## src/rtl/lsu_pkg.sv

```systemverilog
// ---------------------------------------------------------------
// lsu_pkg : funct3 codes and FSM state type for the load/store unit
// Rev 1.0
// ---------------------------------------------------------------
`default_nettype none

package lsu_pkg;

  localparam logic [2:0] F3_B  = 3'b000;
  localparam logic [2:0] F3_H  = 3'b001;
  localparam logic [2:0] F3_W  = 3'b010;
  localparam logic [2:0] F3_BU = 3'b100;
  localparam logic [2:0] F3_HU = 3'b101;

  typedef enum logic [1:0] {
    IDLE  = 2'd0,
    MERGE = 2'd1,
    RESP  = 2'd2
  } lsu_state_t;

endpackage

`default_nettype wire

```

## src/rtl/lsu_align.sv

```systemverilog
// ---------------------------------------------------------------
// lsu_align : load extraction, store lane merge and access check
// Rev 1.0
// ---------------------------------------------------------------
`default_nettype none

module lsu_align
  import lsu_pkg::*;
#(
  parameter int DATA_WIDTH = 32
) (
  input  logic [DATA_WIDTH-1:0] word,
  input  logic [DATA_WIDTH-1:0] wdata,
  input  logic [1:0]            addr_lo,
  input  logic [2:0]            funct3,
  input  logic                  is_store,
  output logic [DATA_WIDTH-1:0] load_data,
  output logic [DATA_WIDTH-1:0] merged,
  output logic                  fault
);

  logic [7:0]  byte_sel;
  logic [15:0] half_sel;
  logic        legal;
  logic        misaligned;

  always_comb begin
    byte_sel = word[{addr_lo, 3'b000} +: 8];
    half_sel = addr_lo[1] ? word[31:16] : word[15:0];
    case (funct3)
      F3_B:    load_data = {{24{byte_sel[7]}}, byte_sel};
      F3_BU:   load_data = {24'd0, byte_sel};
      F3_H:    load_data = {{16{half_sel[15]}}, half_sel};
      F3_HU:   load_data = {16'd0, half_sel};
      F3_W:    load_data = word;
      default: load_data = '0;
    endcase
  end

  // Untouched lanes keep the word read from memory; SW passes wdata straight through.
  always_comb begin
    merged = wdata;
    case (funct3)
      F3_B: begin
        merged = word;
        merged[{addr_lo, 3'b000} +: 8] = wdata[7:0];
      end
      F3_H: begin
        merged = word;
        merged[{addr_lo[1], 4'b0000} +: 16] = wdata[15:0];
      end
      default: merged = wdata;
    endcase
  end

  always_comb begin
    if (is_store) legal = (funct3 == F3_B) || (funct3 == F3_H) || (funct3 == F3_W);
    else          legal = (funct3 == F3_B) || (funct3 == F3_H) || (funct3 == F3_W) ||
                          (funct3 == F3_BU) || (funct3 == F3_HU);
    misaligned = (((funct3 == F3_H) || (funct3 == F3_HU)) && addr_lo[0]) ||
                 ((funct3 == F3_W) && (addr_lo != 2'b00));
    fault      = ~legal | misaligned;
  end

endmodule

`default_nettype wire

```

## src/rtl/load_store_unit.sv

```systemverilog
// ---------------------------------------------------------------
// load_store_unit : RV32I load/store to word-wide memory with RMW sub-word stores
// Rev 1.0
// ---------------------------------------------------------------
`default_nettype none

module load_store_unit
  import lsu_pkg::*;
#(
  parameter int DATA_WIDTH = 32,
  parameter int ADDR_WIDTH = 32
) (
  input  logic                  clk,
  input  logic                  rst_n,
  input  logic                  req,
  input  logic                  is_store,
  input  logic [2:0]            funct3,
  input  logic [ADDR_WIDTH-1:0] addr,
  input  logic [DATA_WIDTH-1:0] wdata,
  output logic [DATA_WIDTH-1:0] rdata,
  output logic                  done,
  output logic                  fault,
  output logic                  busy,
  output logic [ADDR_WIDTH-1:0] mem_a,
  output logic [DATA_WIDTH-1:0] mem_wd,
  output logic                  mem_we,
  input  logic [DATA_WIDTH-1:0] mem_rd
);

  lsu_state_t            state;
  logic [ADDR_WIDTH-1:0] addr_q;
  logic [DATA_WIDTH-1:0] wdata_q;
  logic [DATA_WIDTH-1:0] rdata_q;
  logic [DATA_WIDTH-1:0] buf_q;
  logic [2:0]            funct3_q;
  logic                  is_store_q;
  logic                  fault_q;

  logic                  in_idle;
  logic                  accept;
  logic [DATA_WIDTH-1:0] al_word;
  logic [DATA_WIDTH-1:0] al_wdata;
  logic [1:0]            al_lo;
  logic [2:0]            al_funct3;
  logic                  al_store;
  logic [DATA_WIDTH-1:0] al_load;
  logic [DATA_WIDTH-1:0] al_merged;
  logic                  al_fault;

  assign in_idle = (state == IDLE);
  assign accept  = in_idle & req;

  // One aligner serves both phases: live inputs while idle, latched operands in MERGE.
  assign al_word   = in_idle ? mem_rd   : buf_q;
  assign al_wdata  = in_idle ? wdata    : wdata_q;
  assign al_lo     = in_idle ? addr[1:0] : addr_q[1:0];
  assign al_funct3 = in_idle ? funct3   : funct3_q;
  assign al_store  = in_idle ? is_store : is_store_q;

  lsu_align #(.DATA_WIDTH(DATA_WIDTH)) u_align (
    .word      (al_word),
    .wdata     (al_wdata),
    .addr_lo   (al_lo),
    .funct3    (al_funct3),
    .is_store  (al_store),
    .load_data (al_load),
    .merged    (al_merged),
    .fault     (al_fault)
  );

  always_ff @(posedge clk) begin
    if (!rst_n) begin
      state      <= IDLE;
      addr_q     <= '0;
      wdata_q    <= '0;
      rdata_q    <= '0;
      buf_q      <= '0;
      funct3_q   <= '0;
      is_store_q <= 1'b0;
      fault_q    <= 1'b0;
    end else begin
      case (state)
        IDLE: begin
          if (req) begin
            addr_q     <= addr;
            wdata_q    <= wdata;
            funct3_q   <= funct3;
            is_store_q <= is_store;
            fault_q    <= al_fault;
            buf_q      <= mem_rd;
            rdata_q    <= (al_fault | is_store) ? '0 : al_load;
            state      <= (!al_fault && is_store && funct3 != F3_W) ? MERGE : RESP;
          end
        end
        MERGE:   state <= RESP;
        RESP:    state <= IDLE;
        default: state <= IDLE;
      endcase
    end
  end

  assign mem_a  = in_idle ? {addr[ADDR_WIDTH-1:2], 2'b00} : {addr_q[ADDR_WIDTH-1:2], 2'b00};
  assign mem_wd = al_merged;
  assign mem_we = rst_n & ((accept & is_store & (funct3 == F3_W) & ~al_fault) | (state == MERGE));
  assign done   = rst_n & (state == RESP);
  assign fault  = done & fault_q;
  assign rdata  = rdata_q;
  assign busy   = req & ~done;

endmodule

`default_nettype wire

```

## config.mk

```make
export PLATFORM = asap7
export DESIGN_NAME = load_store_unit
export DESIGN_NICKNAME = d
export VERILOG_FILES = /design/src/rtl/lsu_pkg.sv /design/src/rtl/lsu_align.sv /design/src/rtl/load_store_unit.sv
export SDC_FILE = /design/constraint.sdc
export NUM_CORES = 1
export LEC_CHECK = 0
export CORE_MARGIN = 1.5
export CORE_UTILIZATION = 42
export CORNER = TC
export DETAILED_ROUTE_END_ITERATION = 6
export DONT_BUFFER_PORTS = 1
export SKIP_CTS_REPAIR_TIMING = 1
export SYNTH_ARGS = -nofsm -noshare
export SYNTH_HDL_FRONTEND = slang
export SYNTH_HIERARCHICAL = 1
export SYNTH_MINIMUM_KEEP_SIZE = 0
export SYNTH_SLANG_ARGS = --single-unit
```

## constraint.sdc

```tcl
# times in ps, capacitances in fF
create_clock -name clk -period 410 [get_ports clk]
set_input_delay 20.5 -clock clk [delete_from_list [all_inputs] [get_ports clk]]
set_output_delay 20.5 -clock clk [all_outputs]
set_load 1 [all_outputs]
```

==> summary.txt, run 1 <==
Route
  – Drt wl/cell: 2.772 um
  – Vias/cell: 8.195
  – Post-DRT Antenna Nets: 0
  – Total wire length: 3.631 mm
  – Drt drc: 0
  – DR iter-0 viols: 381
  – Vias: 10.74k
  – DR pass1 iterations: 5

STA
  – Tcrit/Tclk final: 99.80%
  – Final slew viol count: 72
  – Least-Margin Pin Slew: 387.1 ps
  – Slew margin rel.: -20.96%
  – RSZ-0062 raised after global routing: true
  – Final Hold Viols: 94
  – Min Hold Slack: -32.39 ps
  – Final Critical Period: 409.2 ps
  – Max Freq: 2444 MHz
  – Final setup vio count: 0
  – Clock skew: 5.226 ps

Floorplanning
  – Die Span Y: 19.94 um
  – Die Wd: 19.94 um
  – Initial Util: 42.62%
  – Floorplan row count: 62
  – Core ar.: 282.9 um^2
  – DIE AREA: 397.7 um^2
  – I/O pin count: 203

Global routing
  – First-pass GRT wire length: 4.669 mm
  – Gr usage total: 9.546%
  – Global route overflow: 0
  – Vias in the first global route: 7938
  – Largest net degree at the start of global routing: 134

Setup path
  – Reg-to-Reg End: rdata[31]
  – CP Class: reg2out
  – CP Launch Type: register
  – Worst reg2reg startpoint: state[0]
  – CP max FO: 26
  – Data required, critical path: 390 ps
  – R2R setup slack: 5 ps
  – FF-to-FF path depth: 14
  – Arr. time, crit path: 389 ps
  – Worst setup EP type: output pin

Logic synthesis
  – Syn Area/Cell: 0.1225 um^2
  – Cell count after synthesis: 984
  – Syn. warnings: 33
  – Mapped cell area: 120.6 um^2
  – Register area share after synthesis: 32.65%
  – Post-synth top area cell: DFFHQNx1
  – Area contributors post-synth: DFFHQNx1 (33%), NAND2x1 (15%), OA21x2 (12%)
  – Yosys reg bits: 135
  – Yosys cell types: 30
  – Top-area cell type share of the netlist area: 32.65%

Clocking
  – Root Buffer: BUFx4
  – Worst-Skew Late Latency: 85 ps
  – Total CTS buffers: 17
  – Clock Path Buffers: 2
  – H-tree depth: 4
  – Clock sink count: 135
  – Worst-path clk slew: 16 ps
  – CTS tree: built

Worst hold path
  – Hold WC Path Type: in2reg
  – Hold path startpoint: req
  – Min-Delay Path Depth: 2
  – Hold endpoint: state[1]

Cells and area
  – Commonest cells after routing, fill and taps aside: BUFx2 (219), NAND2x1 (189), OA21x2 (142)
  – Total area of multi-input combinational cells: 72.33 um^2
  – Fillers: 1502
  – Area Overhead vs Synth: 21.28%
  – Layout cell share with drive strength beyond 1: 52.95%
  – Sequential cell area: 39.37 um^2
  – Finished Layout Cells: 1310
  – Final Cell Area: 146.2 um^2
  – Ant diodes: 0
  – Nets: 1276
  – Commonest non-fill, non-tap cell in the layout: BUFx2

Run
  – Max cap viols: 0

Run status
  – Status: finished, violations left
  – Violated checks: hold timing, slew limit

Place
  – Inst Count DP: 1029
  – Routability cong.: 0.5999
  – Post-DP Area: 118.0 um^2
  – HPWL after DPL: 2.303 mm
  – Port bufs: 0

Power
  – Leakage power: 129.4 nW
  – VDD IR-drop max: 3.289 mV
  – Pwr dens: 9621 nW/um^2
-- cell usage after synthesis --
cell / number
AND2x2: 40
AND3x1: 21
AND3x4: 1
AND4x1: 16
AND4x2: 1
AO211x2: 1
AO21x1: 59
AO21x2: 1
AO221x1: 25
AO222x2: 7
AO22x1: 4
AO32x1: 35
AO32x2: 7
AOI21x1: 1
BUFx2: 82
BUFx3: 2
BUFx6f: 15
DFFHQNx1: 135
INVx1: 48
INVx2: 2
NAND2x1: 200
NAND3x1: 1
NOR2x1: 8
OA211x2: 106
OA21x2: 142
OAI22x1: 1
OR2x2: 2
OR3x1: 18
OR4x1: 2
TIELOx1: 1
-- through the flow --
stage / setup slack [ps] / TNS [ps] / util, % / power [mW]
after floorplan: 2.577 / 0 / - / 0.8592
after global placement: 23.71 / 0 / 41.69 / 0.8929
after detailed placement: 20.47 / 0 / 41.69 / 0.8934
after CTS: -74.18 / -1891 / 43.81 / 1.301
after global routing: -11.94 / -223.2 / 51.69 / 1.441
final: 0.8314 / 0 / 51.69 / 1.407
-- critical path, cell delays in order (launching register included) --
cell	delay [ps]
DFFHQNx1	63
NAND2x2	27
BUFx6f	24
BUFx12f	18
NAND2x2	7
OA21x2	29
BUFx12f	28
AND2x6	35
OA21x2	25
OR3x1	36
-- layout make-up --
| cell class | count | area share, % |
|---|---|---|
| tap | 124 | 2.473 |
| tie | 2 | 0.05982 |
| multi-input combinational | 700 | 49.46 |
| clock buffer | 19 | 2.742 |
| timing repair buffer | 267 | 15.38 |
| clock inverter | 13 | 1.346 |
| inverter | 50 | 1.615 |
| sequential | 135 | 26.92 |
-- state kept, by name, indices dropped and copies added (netlist names) --
signal	flops
buf_q	32
rdata	32
addr_q	32
fault_q	1
funct3_q	3
is_store_q	1
wdata_q	32
state	2
-- worst max-delay path by stage --
stage / startpoint / to
global placement: state[0] / mem_wd[2]
detailed placement: state[0] / mem_wd[2]
global route: state[0] / mem_we
floorplan: state[1] / rdata[25]
CTS: state[0] / mem_wd[2]
finish: state[0] / mem_wd[1]
-- kinds of logic after synthesis --
| logic type | share of synthesized area, % |
|---|---|
| and+or+nand+nor | 22.89 |
| AOI/OAI and AO/OA | 35.67 |
| DFF | 32.65 |
| buffers and inverters | 8.755 |
| other | 0.03628 |
-- layer usage --
layer / routed length [um] / part of all wire, % / track usage (%) / up-vias
M1: - / - / - / 3925
M3: 1621 / 45 / 16.21 / 851
M4: 482 / 13 / 5.991 / 140
M6: 0 / 0 / 0 / 0
M5: 159 / 4.4 / 3.945 / 0
M7: 0 / 0 / 0 / -
M2: 1367 / 38 / 21.30 / 5819
-- report_power, final --
group | total (mW) | internal, mW | switching, mW
Clock | 0.416 | 0.224 | 0.191
Combinational | 0.534 | 0.276 | 0.258
Sequential | 0.457 | 0.432 | 0.0255
(Power assumes the default switching activity.)
==> inputs of run 2 (changes only) <==
Settings changed: ABC_AREA from default to 1.
==> summary.txt, run 2 <==
Setup path
  – Worst reg2reg startpoint: state[1]
  – Worst setup EP type: output pin
  – CP Class: reg2out
  – Crit path cell chain: NAND2x2 -> INVx8 -> BUFx6f -> OAI21x1 -> BUFx6f -> INVx4 -> NAND2x2 -> NOR2x2 -> NOR2x1 -> NAND2x1 -> BUFx6f -> INVx4 -> NAND2x2 -> INVx2 -> NAND2x1 -> OAI21x1
  – Arr. time, crit path: 424 ps
  – Slowest stage delay, CP: 61 ps
  – CP Launch Type: register
  – CP max FO: 7
  – Data required, critical path: 390 ps
  – CP max-delay cell: DFFHQNx1
  – CP Launch Point: state[1]

Run
  – Max cap viols: 0

Cells and area
  – Commonest non-fill, non-tap cell in the layout: BUFx2
  – Fin util: 53.28%
  – Ant diodes: 0
  – Area Overhead vs Synth: 24.85%
  – Nets: 1817
  – Layout cell share with drive strength beyond 1: 37.06%
  – Commonest cells after routing, fill and taps aside: BUFx2 (315), NAND2x1 (253), OAI21x1 (207)

Logic synthesis
  – Cell count after synthesis: 1371
  – Syn Area/Cell: 0.1160 um^2
  – Yosys cell types: 24
  – Top-area cell type share of the netlist area: 24.75%
  – Syn. warnings: 33
  – Yosys reg bits: 135
  – Register area share after synthesis: 24.75%
  – Cell with the most instances after synthesis: NAND2x1
  – Top_reg_cell synth: DFFHQNx1
  – Mapped cell area: 159.0 um^2
  – Synth async-reset ratio: 0%
  – Post-synth top area cell: DFFHQNx1
  – Commonest cells in the netlist: NAND2x1 (271), OAI21x1 (207), NOR2x1 (164)
  – Area contributors post-synth: DFFHQNx1 (25%), OAI21x1 (15%), NAND2x1 (15%)

STA
  – Final Hold Viols: 121
  – Min Hold Slack: -43.78 ps
  – Final Critical Period: 444.7 ps
  – RSZ-0062 raised after global routing: true
  – Slew margin rel.: 40.68%
  – Max Freq: 2249 MHz
  – Least-Margin Pin Slew: 189.8 ps
  – Final slew viol count: 0
  – Clock skew: 5.874 ps
  – Setup slack after layout: -34.71 ps
  – Tcrit/Tclk final: 108.5%
  – Final setup vio count: 33

Route
  – Post-DRT Antenna Nets: 0
  – M3 wire length: 2.073 mm
  – M4 Wirelength: 426 um
  – DR pass1 iterations: 4
  – DR iter-0 viols: 242
  – Vias: 12.96k
  – Drt wl/cell: 2.318 um
  – Routed M2 length: 1.639 mm
  – Vias/cell: 6.932
  – Drt drc: 0
  – Total wire length: 4.332 mm

Clocking
  – H-tree depth: 4
  – Clock Path Buffers: 2
  – Worst-path clk slew: 17 ps
  – Worst-Skew Late Latency: 87 ps
  – Total CTS buffers: 17
  – Root Buffer: BUFx4
  – CTS tree: built
  – Clock sink count: 135

Power
  – VDD IR-drop max: 2.690 mV
  – Pwr dens: 8059 nW/um^2
  – Power, Total: 1.600 mW
  – Leakage power: 170.8 nW

Global routing
  – Vias in the first global route: 10.35k
  – First-pass GRT wire length: 6.032 mm
  – Largest net degree at the start of global routing: 100
  – Gr usage total: 9.490%
  – Global route overflow: 0

Place
  – HPWL after DPL: 3.043 mm
  – Post-Place Setup Slack: 19.31 ps
  – Port bufs: 0
  – Routability cong.: 0.5845

Floorplanning
  – Core ar.: 372.7 um^2
  – DIE AREA: 504.4 um^2
  – I/O pin count: 203
  – Initial Util: 42.68%
  – Die Span Y: 22.46 um
  – Floorplan row count: 71
  – Die Wd: 22.46 um

Worst hold path
  – Hold WC Path Type: in2reg
  – Hold path startpoint: is_store

Run status
  – Violated checks: hold timing, setup timing
  – Status: finished, violations left
[run 2: cell types whose count changed after synthesis, sizes merged, moves of 42 or more]
| cell | previous run | this run |
|---|---|---|
| OAI21 | 0 | 207 |
| NOR2 | 8 | 166 |
| OA21 | 142 | 16 |
| OA211 | 106 | 0 |
| OAI22 | 1 | 99 |
| OR2 | 2 | 99 |
| INV | 50 | 125 |
| NAND2 | 200 | 275 |
| AO21 | 60 | 2 |
| AOI21 | 1 | 52 |
| NOR3 | 0 | 46 |
| AO32 | 42 | 0 |
[run 2: per-layer routing]
metal  vias to the layer above  GRT usage (%)  share of wire, %
M7                           -              0                 0
M6                           0              0                 0
M5                           0          3.077               4.4
M4                         164          4.941               9.8
M3                         685          17.74                48
M2                        6993          20.85                38
M1                        5114              -                 -
[run 2: final cells by class]
class | count | area (um^2)
multi-input combinational | 997 | 106.2
tap | 142 | 4.141
inverter | 125 | 5.876
clock buffer | 25 | 5.118
timing repair buffer | 434 | 37.05
tie | 2 | 0.08748
timing repair inverter | 2 | 0.1750
fill | 1974 | 174.1
sequential | 135 | 39.37
clock inverter | 7 | 0.5978
[run 2: metrics by stage]
stage,setup TNS (ps),std cells,hold slack (ps),cell area (um^2)
after global routing,-1639,1869,-52.51,198.6
after detailed placement,0,1491,23.32,164.2
after global placement,0,1491,22.89,164.2
final,-964.5,1869,-43.78,198.6
after floorplan,-575.0,1372,28.74,160.6
after CTS,-1784,1523,-71.55,169.9
[run 2: logic make-up (layout without fill, tap and decap cells)]
| family | count (synthesis) | count (layout) | share of synthesized area (%) |
|---|---|---|---|
| simple gates | 620 | 620 | 36.52 |
| flops | 135 | 135 | 24.75 |
| compound gates | 377 | 377 | 29.30 |
| other cells | 1 | 2 | 0.02750 |
| buf+inv | 238 | 593 | 9.397 |
[run 2: worst max-delay path, delay by kind of cell (launching register included)]
| family | cells | cell delay (ps) |
|---|---|---|
| AND/OR/NAND/NOR | 7 | 111 |
| buffers and inverters | 7 | 116 |
| flip-flops | 1 | 61 |
| AO/OA/AOI/OAI | 2 | 43 |
[run 2: path summary, 6_finish.rpt]
path,depth (start not counted),slack [ps],to
max,16,-35,mem_we
min,3,-44,rdata[30]
max reg2reg,14,4,rdata[26]
min reg2reg,1,51,rdata[17]
[run 2: power breakdown]
group / switching [mW] / internal, mW / leakage, nW / total (mW)
sequential: 0.0190 / 0.430 / 30.1 / 0.449
combinational: 0.432 / 0.280 / 132 / 0.712
clock: 0.173 / 0.267 / 8.35 / 0.439
total: 0.623 / 0.977 / 171 / 1.60
==> inputs of run 3 (changes only) <==
Settings changed: PLACE_DENSITY from default to 0.66.
==> summary.txt, run 3 (synthesized netlist as in run 2, its figures left out) <==
Run status
  – Status: finished, violations left
  – Violated checks: hold timing, setup timing

Setup path
  – CP Class: reg2out
  – Worst setup EP type: output pin
  – CP max FO: 34
  – CP Launch Type: register
  – Arr. time, crit path: 411 ps
  – FF-to-FF path depth: 17
  – Reg-to-Reg End: rdata[18]
  – Data required, critical path: 390 ps
  – Worst reg2reg startpoint: state[0]
  – R2R setup slack: -6 ps

Global routing
  – Gr usage total: 9.414%
  – Largest net degree at the start of global routing: 100
  – Global route overflow: 0
  – Vias in the first global route: 10.39k
  – First-pass GRT wire length: 5.988 mm

Cells and area
  – Ant diodes: 0
  – Commonest cells after routing, fill and taps aside: BUFx2 (315), NAND2x1 (249), OAI21x1 (207)
  – Nets: 1836
  – Commonest non-fill, non-tap cell in the layout: BUFx2
  – Finished Layout Cells: 1888
  – Area Overhead vs Synth: 27.33%
  – Layout cell share with drive strength beyond 1: 38.26%

Worst hold path
  – Hold path startpoint: is_store
  – Hold WC Path Type: in2reg
  – Min-Delay Path Depth: 3
  – Hold endpoint: rdata[13]

Route
  – Drt drc: 0
  – Post-DRT Antenna Nets: 0
  – Vias: 13.13k
  – Total wire length: 4.449 mm
  – DR pass1 iterations: 4
  – Drt wl/cell: 2.356 um
  – DR iter-0 viols: 185
  – Vias/cell: 6.953

STA
  – Final Critical Period: 431.6 ps
  – Slew margin rel.: 42.56%
  – Clock skew: 6.446 ps
  – Setup TNS: -450.3 ps
  – Final slew viol count: 0
  – Min Hold Slack: -44.70 ps
  – Max Freq: 2317 MHz
  – RSZ-0062 raised after global routing: true
  – Final setup vio count: 58
  – Least-Margin Pin Slew: 183.8 ps
  – Final Hold Viols: 121
  – Setup slack after layout: -21.65 ps
  – Tcrit/Tclk final: 105.3%

Place
  – HPWL after DPL: 3.049 mm
  – Routability cong.: 0.6073
  – Post-Place Setup Slack: 14.83 ps
  – Port bufs: 0
  – Inst Count DP: 1461

Clocking
  – Clock sink count: 135
  – H-tree depth: 4
  – Worst-Skew Late Latency: 88 ps
  – Total CTS buffers: 17
  – Worst-path clk slew: 16 ps
  – CTS tree: built
  – Clock Path Buffers: 2
  – Root Buffer: BUFx4

Power
  – Pwr dens: 8124 nW/um^2
  – Power, Total: 1.645 mW
  – VDD IR-drop max: 3.300 mV
  – Leakage power: 177.7 nW

Floorplanning
  – Die Wd: 22.46 um
  – Initial Util: 42.68%
  – Floorplan row count: 71
  – Die Span Y: 22.46 um
  – DIE AREA: 504.4 um^2
  – Core ar.: 372.7 um^2
  – I/O pin count: 203

Run
  – Max cap viols: 0
==> run 3: worst max-delay path, stage by stage, from the launching register on <==
cell and delay [ps]:
DFFHQNx1 63, NAND2x2 36, INVx8 21, BUFx10 38, NAND2x1 29, OAI21x1 30, INVx1 25, BUFx3 22
NOR2x1 12, OAI21x1 17, NAND2x1 13
==> run 3: area by class of cell <==
type	count	area, um^2
tie cells	2	0.08748
well taps	142	4.141
clock buffers	26	5.468
inverters	125	5.832
repair buffers	453	40.04
flip-flops and latches	135	39.37
multi-input cells	997	106.8
clock inverters	6	0.5103
repair inverters	2	0.2333
fillers	1839	170.2
==> run 3: how the worst max path moves through the flow <==
stage | start | endpoint | slack (ps) | depth (start not counted)
4_1_cts | state[0] | mem_we | -81 | 13
2_1_floorplan | state[0] | mem_we | -19 | 18
5_1_grt | state[0] | mem_we | -34 | 13
6_report | state[0] | mem_wd[13] | -22 | 10
3_5_place_dp | state[0] | mem_we | 15 | 13
3_3_place_gp | state[0] | rdata[20] | 18 | 14
==> run 3: per-stage QoR <==
step	cell area, um^2	util, %
floorplan	160.6	-
global placement	160.9	43.18
detailed placement	160.9	43.18
CTS	166.9	44.79
global route	202.5	54.34
finish	202.5	54.34
==> run 3: per-layer routing <==
metal	wire [um]	global-route usage [%]
M6	13	0
M3	2189	17.61
M2	1621	20.65
M5	153	2.998
M7	0	0
M4	470	4.964
==> run 3: power breakdown <==
part	total [mW]	switching [mW]	internal [mW]	leakage [nW]
clock	0.457	0.174	0.282	8.76
sequential	0.449	0.0192	0.430	30.1
combinational	0.739	0.443	0.297	139
total	1.65	0.636	1.01	178
